<file path="config.mk">
export PLATFORM = ihp-sg13g2
export DESIGN_NAME = fetch_seq_ctrl_flat
export DESIGN_NICKNAME = d
export VERILOG_FILES = /design/src/rtl/fetch_seq_ctrl_if.sv /design/src/rtl/fetch_seq_ctrl.sv /design/src/flat_wrapper.sv
export SDC_FILE = /design/constraint.sdc
export NUM_CORES = 1
export LEC_CHECK = 0
export BUFFER_PORTS_ARGS = -buffer_cell sg13g2_buf_2
export CAP_MARGIN = 15
export CORE_MARGIN = 20
export CORE_UTILIZATION = 57
export CTS_BUF_LIST = sg13g2_buf_8
export DETAILED_ROUTE_END_ITERATION = 7
export PLACE_DENSITY = 0.83
export SYNTH_ARGS = -nofsm -noshare
export SYNTH_HDL_FRONTEND = slang
export SYNTH_SLANG_ARGS = --single-unit
</file>
<file path="constraint.sdc">
create_clock -name i_clk -period 2.1 [get_ports i_clk]
set_input_delay 0.42 -clock i_clk [delete_from_list [all_inputs] [get_ports i_clk]]
set_output_delay 0.42 -clock i_clk [all_outputs]
set_load 0.02 [all_outputs]
</file>
<file path="src/rtl/fetch_seq_ctrl_if.sv">
// Fetch sequencer bundle: decode hold/redirect inputs, imem request/response, decoded instruction out.
// Signal prefixes are from the sequencer's point of view (master modport).
interface fetch_seq_ctrl_if #(
  parameter int ADDR_W = 64,
  parameter int INST_W = 32
);
  logic              i_stall;
  logic              i_redirect;
  logic [ADDR_W-1:0] i_redirect_addr;
  logic              o_imem_req;
  logic [ADDR_W-1:0] o_imem_addr;
  logic              i_imem_valid;
  logic [INST_W-1:0] i_imem_inst;
  logic [INST_W-1:0] o_inst;
  logic [ADDR_W-1:0] o_inst_addr;
  logic              o_inst_valid;
  logic              o_err;

  modport master (
    input  i_stall, i_redirect, i_redirect_addr, i_imem_valid, i_imem_inst,
    output o_imem_req, o_imem_addr, o_inst, o_inst_addr, o_inst_valid, o_err
  );

  modport slave (
    output i_stall, i_redirect, i_redirect_addr, i_imem_valid, i_imem_inst,
    input  o_imem_req, o_imem_addr, o_inst, o_inst_addr, o_inst_valid, o_err
  );
endinterface

</file>
<file path="src/rtl/fetch_seq_ctrl.sv">
// Fetch sequencer: one outstanding imem request, redirect/kill of in-flight fetches, decode hold.
// Define FETCH_PERF_EN to add saturating fetched/stall/flush counters.
module fetch_seq_ctrl #(
  parameter int ADDR_W  = 64,
  parameter int INST_W  = 32,
  parameter int TIMEOUT = 16,
  parameter int PC_STEP = 4
) (
  input  logic                    i_clk,
  input  logic                    i_rst_n,
  fetch_seq_ctrl_if.master        bus
`ifdef FETCH_PERF_EN
  ,
  output logic [31:0]             o_perf_fetched,
  output logic [31:0]             o_perf_stall,
  output logic [31:0]             o_perf_flush
`endif
);

  localparam logic [1:0] S_IDLE = 2'd0;
  localparam logic [1:0] S_REQ  = 2'd1;
  localparam logic [1:0] S_WAIT = 2'd2;
  localparam logic [1:0] S_HOLD = 2'd3;

  localparam logic [7:0]        TO_LAST = 8'(TIMEOUT - 1);
  localparam logic [ADDR_W-1:0] STEP    = ADDR_W'(PC_STEP);

  logic [1:0]        r_state;
  logic [ADDR_W-1:0] r_pc;
  logic [ADDR_W-1:0] r_redir;
  logic              r_kill;
  logic [7:0]        r_wait_cnt;
  logic [INST_W-1:0] r_inst;
  logic [ADDR_W-1:0] r_inst_addr;
  logic              r_inst_valid;
  logic              r_err;
  logic              w_timeout;

  assign w_timeout = (r_wait_cnt == TO_LAST);

  always_ff @(posedge i_clk or negedge i_rst_n) begin
    if (!i_rst_n) begin
      r_state      <= S_IDLE;
      r_pc         <= '0;
      r_redir      <= '0;
      r_kill       <= 1'b0;
      r_wait_cnt   <= '0;
      r_inst       <= '0;
      r_inst_addr  <= '0;
      r_inst_valid <= 1'b0;
      r_err        <= 1'b0;
    end else begin
      case (r_state)
        S_IDLE: begin
          if (bus.i_redirect) r_pc <= bus.i_redirect_addr;
          r_state <= S_REQ;
        end
        S_REQ: begin
          r_wait_cnt <= '0;
          if (bus.i_redirect) begin
            r_kill  <= 1'b1;
            r_redir <= bus.i_redirect_addr;
          end
          r_state <= S_WAIT;
        end
        S_WAIT: begin
          if (bus.i_imem_valid) begin
            if (bus.i_redirect) begin
              r_pc    <= bus.i_redirect_addr;
              r_kill  <= 1'b0;
              r_state <= S_REQ;
            end else if (r_kill) begin
              r_pc    <= r_redir;
              r_kill  <= 1'b0;
              r_state <= S_REQ;
            end else begin
              r_inst       <= bus.i_imem_inst;
              r_inst_addr  <= r_pc;
              r_inst_valid <= 1'b1;
              r_pc         <= r_pc + STEP;
              r_state      <= S_HOLD;
            end
          end else if (w_timeout) begin
            // Retry the fetch; a redirect seen this cycle or earlier picks the retry address.
            r_err   <= 1'b1;
            r_kill  <= 1'b0;
            if (bus.i_redirect) r_pc <= bus.i_redirect_addr;
            else if (r_kill)    r_pc <= r_redir;
            r_state <= S_REQ;
          end else begin
            r_wait_cnt <= r_wait_cnt + 8'd1;
            if (bus.i_redirect) begin
              r_kill  <= 1'b1;
              r_redir <= bus.i_redirect_addr;
            end
          end
        end
        S_HOLD: begin
          if (bus.i_redirect) begin
            r_inst_valid <= 1'b0;
            r_pc         <= bus.i_redirect_addr;
            r_state      <= S_REQ;
          end else if (!bus.i_stall) begin
            r_inst_valid <= 1'b0;
            r_state      <= S_REQ;
          end
        end
        default: r_state <= S_IDLE;
      endcase
    end
  end

  assign bus.o_imem_req   = (r_state == S_REQ);
  assign bus.o_imem_addr  = r_pc;
  assign bus.o_inst       = r_inst;
  assign bus.o_inst_addr  = r_inst_addr;
  assign bus.o_inst_valid = r_inst_valid;
  assign bus.o_err        = r_err;

`ifdef FETCH_PERF_EN
  logic        w_consume;
  logic        w_stall_cyc;
  logic        w_flush;
  logic [31:0] r_perf_fetched;
  logic [31:0] r_perf_stall;
  logic [31:0] r_perf_flush;

  assign w_consume   = (r_state == S_HOLD) && !bus.i_redirect && !bus.i_stall;
  assign w_stall_cyc = (r_state == S_HOLD) && bus.i_stall;
  assign w_flush     = ((r_state == S_WAIT) && bus.i_imem_valid && (bus.i_redirect || r_kill)) ||
                       ((r_state == S_HOLD) && bus.i_redirect);

  always_ff @(posedge i_clk or negedge i_rst_n) begin
    if (!i_rst_n) begin
      r_perf_fetched <= '0;
      r_perf_stall   <= '0;
      r_perf_flush   <= '0;
    end else begin
      if (w_consume   && (r_perf_fetched != '1)) r_perf_fetched <= r_perf_fetched + 32'd1;
      if (w_stall_cyc && (r_perf_stall   != '1)) r_perf_stall   <= r_perf_stall + 32'd1;
      if (w_flush     && (r_perf_flush   != '1)) r_perf_flush   <= r_perf_flush + 32'd1;
    end
  end

  assign o_perf_fetched = r_perf_fetched;
  assign o_perf_stall   = r_perf_stall;
  assign o_perf_flush   = r_perf_flush;
`endif

endmodule

</file>
<file path="src/flat_wrapper.sv">
// flat-port wrapper written by rule: the top's interface ports become plain ports
module fetch_seq_ctrl_flat 
#(
  parameter int ADDR_W  = 64,
  parameter int INST_W  = 32,
  parameter int TIMEOUT = 16,
  parameter int PC_STEP = 4
)
  (i_clk, i_rst_n, bus_i_stall, bus_i_redirect, bus_i_redirect_addr, bus_i_imem_valid, bus_i_imem_inst, bus_o_imem_req, bus_o_imem_addr, bus_o_inst, bus_o_inst_addr, bus_o_inst_valid, bus_o_err);
  fetch_seq_ctrl_if #(.ADDR_W(ADDR_W), .INST_W(INST_W)) bus_i ();
  input  logic i_clk;
  input  logic i_rst_n;
  input wire logic [$bits(bus_i.i_stall)-1:0] bus_i_stall;
  input wire logic [$bits(bus_i.i_redirect)-1:0] bus_i_redirect;
  input wire logic [$bits(bus_i.i_redirect_addr)-1:0] bus_i_redirect_addr;
  input wire logic [$bits(bus_i.i_imem_valid)-1:0] bus_i_imem_valid;
  input wire logic [$bits(bus_i.i_imem_inst)-1:0] bus_i_imem_inst;
  output wire logic [$bits(bus_i.o_imem_req)-1:0] bus_o_imem_req;
  output wire logic [$bits(bus_i.o_imem_addr)-1:0] bus_o_imem_addr;
  output wire logic [$bits(bus_i.o_inst)-1:0] bus_o_inst;
  output wire logic [$bits(bus_i.o_inst_addr)-1:0] bus_o_inst_addr;
  output wire logic [$bits(bus_i.o_inst_valid)-1:0] bus_o_inst_valid;
  output wire logic [$bits(bus_i.o_err)-1:0] bus_o_err;
  assign bus_i.i_stall = bus_i_stall;
  assign bus_i.i_redirect = bus_i_redirect;
  assign bus_i.i_redirect_addr = bus_i_redirect_addr;
  assign bus_i.i_imem_valid = bus_i_imem_valid;
  assign bus_i.i_imem_inst = bus_i_imem_inst;
  assign bus_o_imem_req = bus_i.o_imem_req;
  assign bus_o_imem_addr = bus_i.o_imem_addr;
  assign bus_o_inst = bus_i.o_inst;
  assign bus_o_inst_addr = bus_i.o_inst_addr;
  assign bus_o_inst_valid = bus_i.o_inst_valid;
  assign bus_o_err = bus_i.o_err;
  fetch_seq_ctrl #(.ADDR_W(ADDR_W), .INST_W(INST_W), .TIMEOUT(TIMEOUT), .PC_STEP(PC_STEP)) u_core (.i_clk(i_clk), .i_rst_n(i_rst_n), .bus(bus_i));
endmodule
</file>
# After elaboration in Yosys (flattened, before gate mapping)
# Cells that the tools add are included.
# W data, S select, Z words.
[op_classes]
n_addsub = 2
eq_ne = 13
muxes = 32
bitwise_logic = 3
n_reduce_logical = 11
[ops]
columns = ["operator", "count"]
rows = [
  ["$mux W64", 10],
  ["$pmux W64 S2", 2],
  ["$add A64 B3 Y64 const B", 1],
  ["$mux W8", 2],
  ["$pmux W8 S2", 1],
  ["$mux W2", 6],
  ["$ne A2 B2 Y1 const B", 5],
  ["$add A8 B1 Y8 const B", 1],
  ["$eq A8 B4 Y1 const B", 1],
  ["$mux W1", 8],
  ["$pmux W2 S4", 1],
  ["$reduce_and A4 Y1", 2],
  ["$reduce_and A3 Y1", 2],
  ["$reduce_bool A2 Y1", 3],
  ["$reduce_and A5 Y1", 1],
  ["$eq A2 B2 Y1 const B", 2],
  ["$ne A4 B3 Y1 const B", 1],
  ["$pmux W1 S2", 2],
  ["$ne A3 B2 Y1 const B", 1],
  ["$ne A3 B3 Y1 const B", 1],
  ["$not A1 Y1", 3],
  ["$eq A2 B1 Y1 const B", 1],
  ["$logic_not A2 Y1", 1],
  ["$ne A2 B1 Y1 const B", 1],
  ["2 further kinds", 2],
]
[word_totals]
reg_bits = 237
output_inout_bits = 163

# Depth between registers and ports, before layout
[logic_depth]
ltp_word = 5
ltp_mapped = 11
mapped_depth_nobuf = 6

# Worst setup path after synthesis
# OpenSTA, ideal clock, no wires.
[synth_timing]
path_type = "register to register"
start = "register u_core.r_pc[30] (netlist: u_core.bus.o_imem_addr[30])"
end = "register u_core.r_pc[63] (netlist: u_core.bus.o_imem_addr[63])"
setup_ns = 0.138
t_arrival_ns = 1.545
required_time_ns = 1.962
setup_slack_ns = 0.417
stages_incl_launch_ff = 9
cell_sequence = "dfrbpq_1 -> buf_2 -> nand4_1 -> buf_1 -> nor4_2 -> nand4_1 -> nor4_2 -> nand4_1 -> a221oi_1"
[synth_between]
elab_chain_len = 5
[synth_lines]
columns = ["element", "line_no", "rtl"]
rows = [
  ["start: declaration", "fetch_seq_ctrl.sv:29", "logic [ADDR_W-1:0] r_pc;"],
  ["start signal: assignment", "fetch_seq_ctrl.sv:55", "if (bus.i_redirect) r_pc <= bus.i_redirect_addr;"],
  ["start signal: assignment", "fetch_seq_ctrl.sv:69", "r_pc <= bus.i_redirect_addr;"],
  ["start signal: assignment", "fetch_seq_ctrl.sv:73", "r_pc <= r_redir;"],
  ["$add A64 B3 Y64", "fetch_seq_ctrl.sv:80", "r_pc <= r_pc + STEP;"],
  ["$mux W64", "fetch_seq_ctrl.sv:72", "end else if (r_kill) begin"],
  ["$mux W64", "fetch_seq_ctrl.sv:68", "if (bus.i_redirect) begin"],
  ["$mux W64", "fetch_seq_ctrl.sv:67", "if (bus.i_imem_valid) begin"],
  ["$pmux W64 S2", "fetch_seq_ctrl.sv:53", "case (r_state)"],
]
# No other way between the ends.
# A chain may end at the register's enable or synchronous reset.

# Worst setup path in the final report
[layout_timing]
start = "register u_core.r_pc[12] (netlist: u_core.bus.o_imem_addr[12])"
end = "register u_core.r_pc[59] (netlist: u_core.bus.o_imem_addr[59])"
# The elaborated chain is that of the path after synthesis.

==> out/qor.yml <==
status: "complete, no violations"
synth.cell_area_mm2: 0.02278
crit_fanout: 8
synth-seq-cells: 237
syn_nets: 1400
path_clk_slew_ns: 0.03
die_area_mm2: 0.05756
hold_path.class: "flop to flop"
cts_tree: "built"
initial_core_util: 0.5804
die_x_um: 239.9
port_buffers: 263
fmax_ghz: 0.5072
dr_total_vias: 11540
synth_seq_area_share: 0.5097
fill_cells: 1842
synth.distinct_cells: 31
crit_start: "u_core.bus.o_imem_addr[12]"
r2r_start: "u_core.bus.o_imem_addr[12]"
whs_path_depth: 2
synth_top_area_frac: 0.5097
drv_fanout: 0
power.density_mw_per_mm2: 724.2
post-cts-setup-buffer-count: 0
yosys-top-cells-count: "dfrbpq_1 (237), mux2_1 (156), o21ai_1 (149)"
grt_pass1_vias: 11270
cts_root_buffer: "buf_8"
regArea_mm2: 0.01161
leakage_nw: 956.2
yosys-top-cells-area: "dfrbpq_1 (51%), mux2_1 (12%), o21ai_1 (5.9%)"
cp_slowest_cell: "dfrbpq_1"
clock_latency_ns: 0.28
clock_skew_ns: 0.01030
syn_inst: 1299
nets: 1777
rsz0062_at_grt: "no"
required_ns: 2.26
wl_um: 55710
fin_area_mm2: 0.02673
syn_avg_cell_area_um2: 17.54
multi_input_area_mm2: 0.009890
drive_gt1_frac: 0.2010
grt_overflow: 0
drcViolationCount: 0
min_period_over_period: 0.9389
cp-end-kind: "flop"
cp_cell_sequence: "nand4_1 > nor4_2 > buf_2 > buf_1 > and4_1 > buf_1 > nand4_1 > nand3b_1 > and4_1"
dpl_cell_area_mm2: 0.02574
cts_resized: 0
diodes: 0
gp_congestion: 0.5816
startpoint_type: "flop"
slowest_delay_ns: 0.26
tns_ns: 0
slew_viol_final: 0
crit_type: "flop to flop"
wl_per_cell_um: 33.22
drtAntennaViolNets: 0
synth-main-ff-cell: "dfrbpq_1"
rows: 52
yosysMostFrequentCell: "dfrbpq_1"
die_h_um: 239.9
crit_arrival_ns: 2.13
grt_start_max_net_pins: 9
grt_use_total: 0.1235
maxCapViolCount: 0
cts_buffer_depth: 3
numCtsBuffers: 39
clock_sinks: 237
r2r_cells: 9
coreArea_mm2: 0.03925
setup_violations: 0
taps: 0
worst_slew_pin_slew_ns: 0.4561
ctsHoldBuffers: 0
peakVddDrop_mv: 13.01
htree_num_levels: 3
vias_per_cell: 6.883
area_growth_pct: 17.34
yosysTopAreaCell: "dfrbpq_1"
yosysWarnings: 1
grt_pass1_wl_um: 83580
slew-limit-headroom: 0.8181
drtIter0Drc: 840
hold_start: "u_core.r_redir[60]"
dr.pass1.iters: 5
antenna_found_initial: 0
dp_hpwl_um: 43940
io_pins: 264
total_power_mw: 19.36
hold_viol_final: 0
min_period_ns: 1.972
[sequential cells by signal (all words and copies together), names as in the netlist]
name / flops
u_core.bus.o_inst: 32
u_core.r_wait_cnt: 8
u_core.bus.o_inst_addr: 64
u_core.bus.o_err: 1
u_core.r_redir: 64
u_core.bus.o_inst_valid: 1
u_core.r_state: 2
u_core.r_kill: 1
u_core.bus.o_imem_addr: 64
[final timing paths]
path / endpoint / slack, ns
max reg2reg: u_core.bus.o_imem_addr[59] / 0.13
min reg2reg: u_core.r_redir[60] / 0.29
max in group asynchronous: u_core.bus.o_inst[30] / 1.07
min in group asynchronous: u_core.r_redir[45] / 0.50
min: u_core.r_redir[60] / 0.29
max: u_core.bus.o_imem_addr[59] / 0.13
[report_power, final]
| part | switching [mW] | internal [mW] |
|---|---|---|
| logic | 3.79 | 2.73 |
| registers | 1.15 | 9.07 |
| clock network | 1.15 | 1.47 |
| total | 6.09 | 13.3 |
[final cells by class]
cell class / instances / share of cell area
flip-flops and latches: 237 / 0.4343
multi-input cells: 881 / 0.3700
repair buffers: 471 / 0.1493
clock buffers: 42 / 0.03706
inverters: 46 / 0.009367
[cells by family after synthesis]
group,Yosys count,share of synthesized area
simple gates,412,0.1681
flops,237,0.5097
buf+inv,181,0.05623
mux,156,0.1242
compound gates,287,0.1252
xor+xnor,26,0.01657
[placed cells by master, fill, tap and decap left out, types with 36 or more instances in the layout]
master | Yosys | routed
buf_2 | 24 | 285
dfrbpq_1 | 237 | 237
buf_1 | 110 | 181
mux2_1 | 156 | 156
o21ai_1 | 149 | 149
nand2_1 | 95 | 95
nor2_1 | 72 | 72
a21oi_1 | 65 | 65
nand3_1 | 54 | 54
inv_1 | 46 | 46
buf_8 | 0 | 44
nand4_1 | 36 | 36
[stage by stage]
step | worst slack (ns) | utilization | hold WS, ns | instances
after floorplan | 0.4167 | - | 0.2625 | 1299
after global placement | 0.2624 | 0.6558 | 0.2726 | 1635
after detailed placement | 0.1826 | 0.6558 | 0.2787 | 1635
after CTS | 0.1626 | 0.6811 | 0.2885 | 1677
after global routing | 0.005412 | 0.6811 | 0.2959 | 1677
final | 0.1282 | 0.6811 | 0.2928 | 1677
[worst max-delay path: cells and delay by family, from the launching register on]
kind | cells | cell delay [ns]
flip-flops | 1 | 0.26
AND/OR/NAND/NOR | 6 | 1.05
buffers and inverters | 3 | 0.53
[routing by layer]
metal / wire length, um / global-route usage / up-vias
Metal4: 3741 / 0.007990 / 27
Metal1: - / - / 5567
Metal5: 230 / 0.0005968 / -
Metal3: 25100 / 0.1956 / 573
Metal2: 26630 / 0.3020 / 5375
Power figures use the tool's default switching activity.
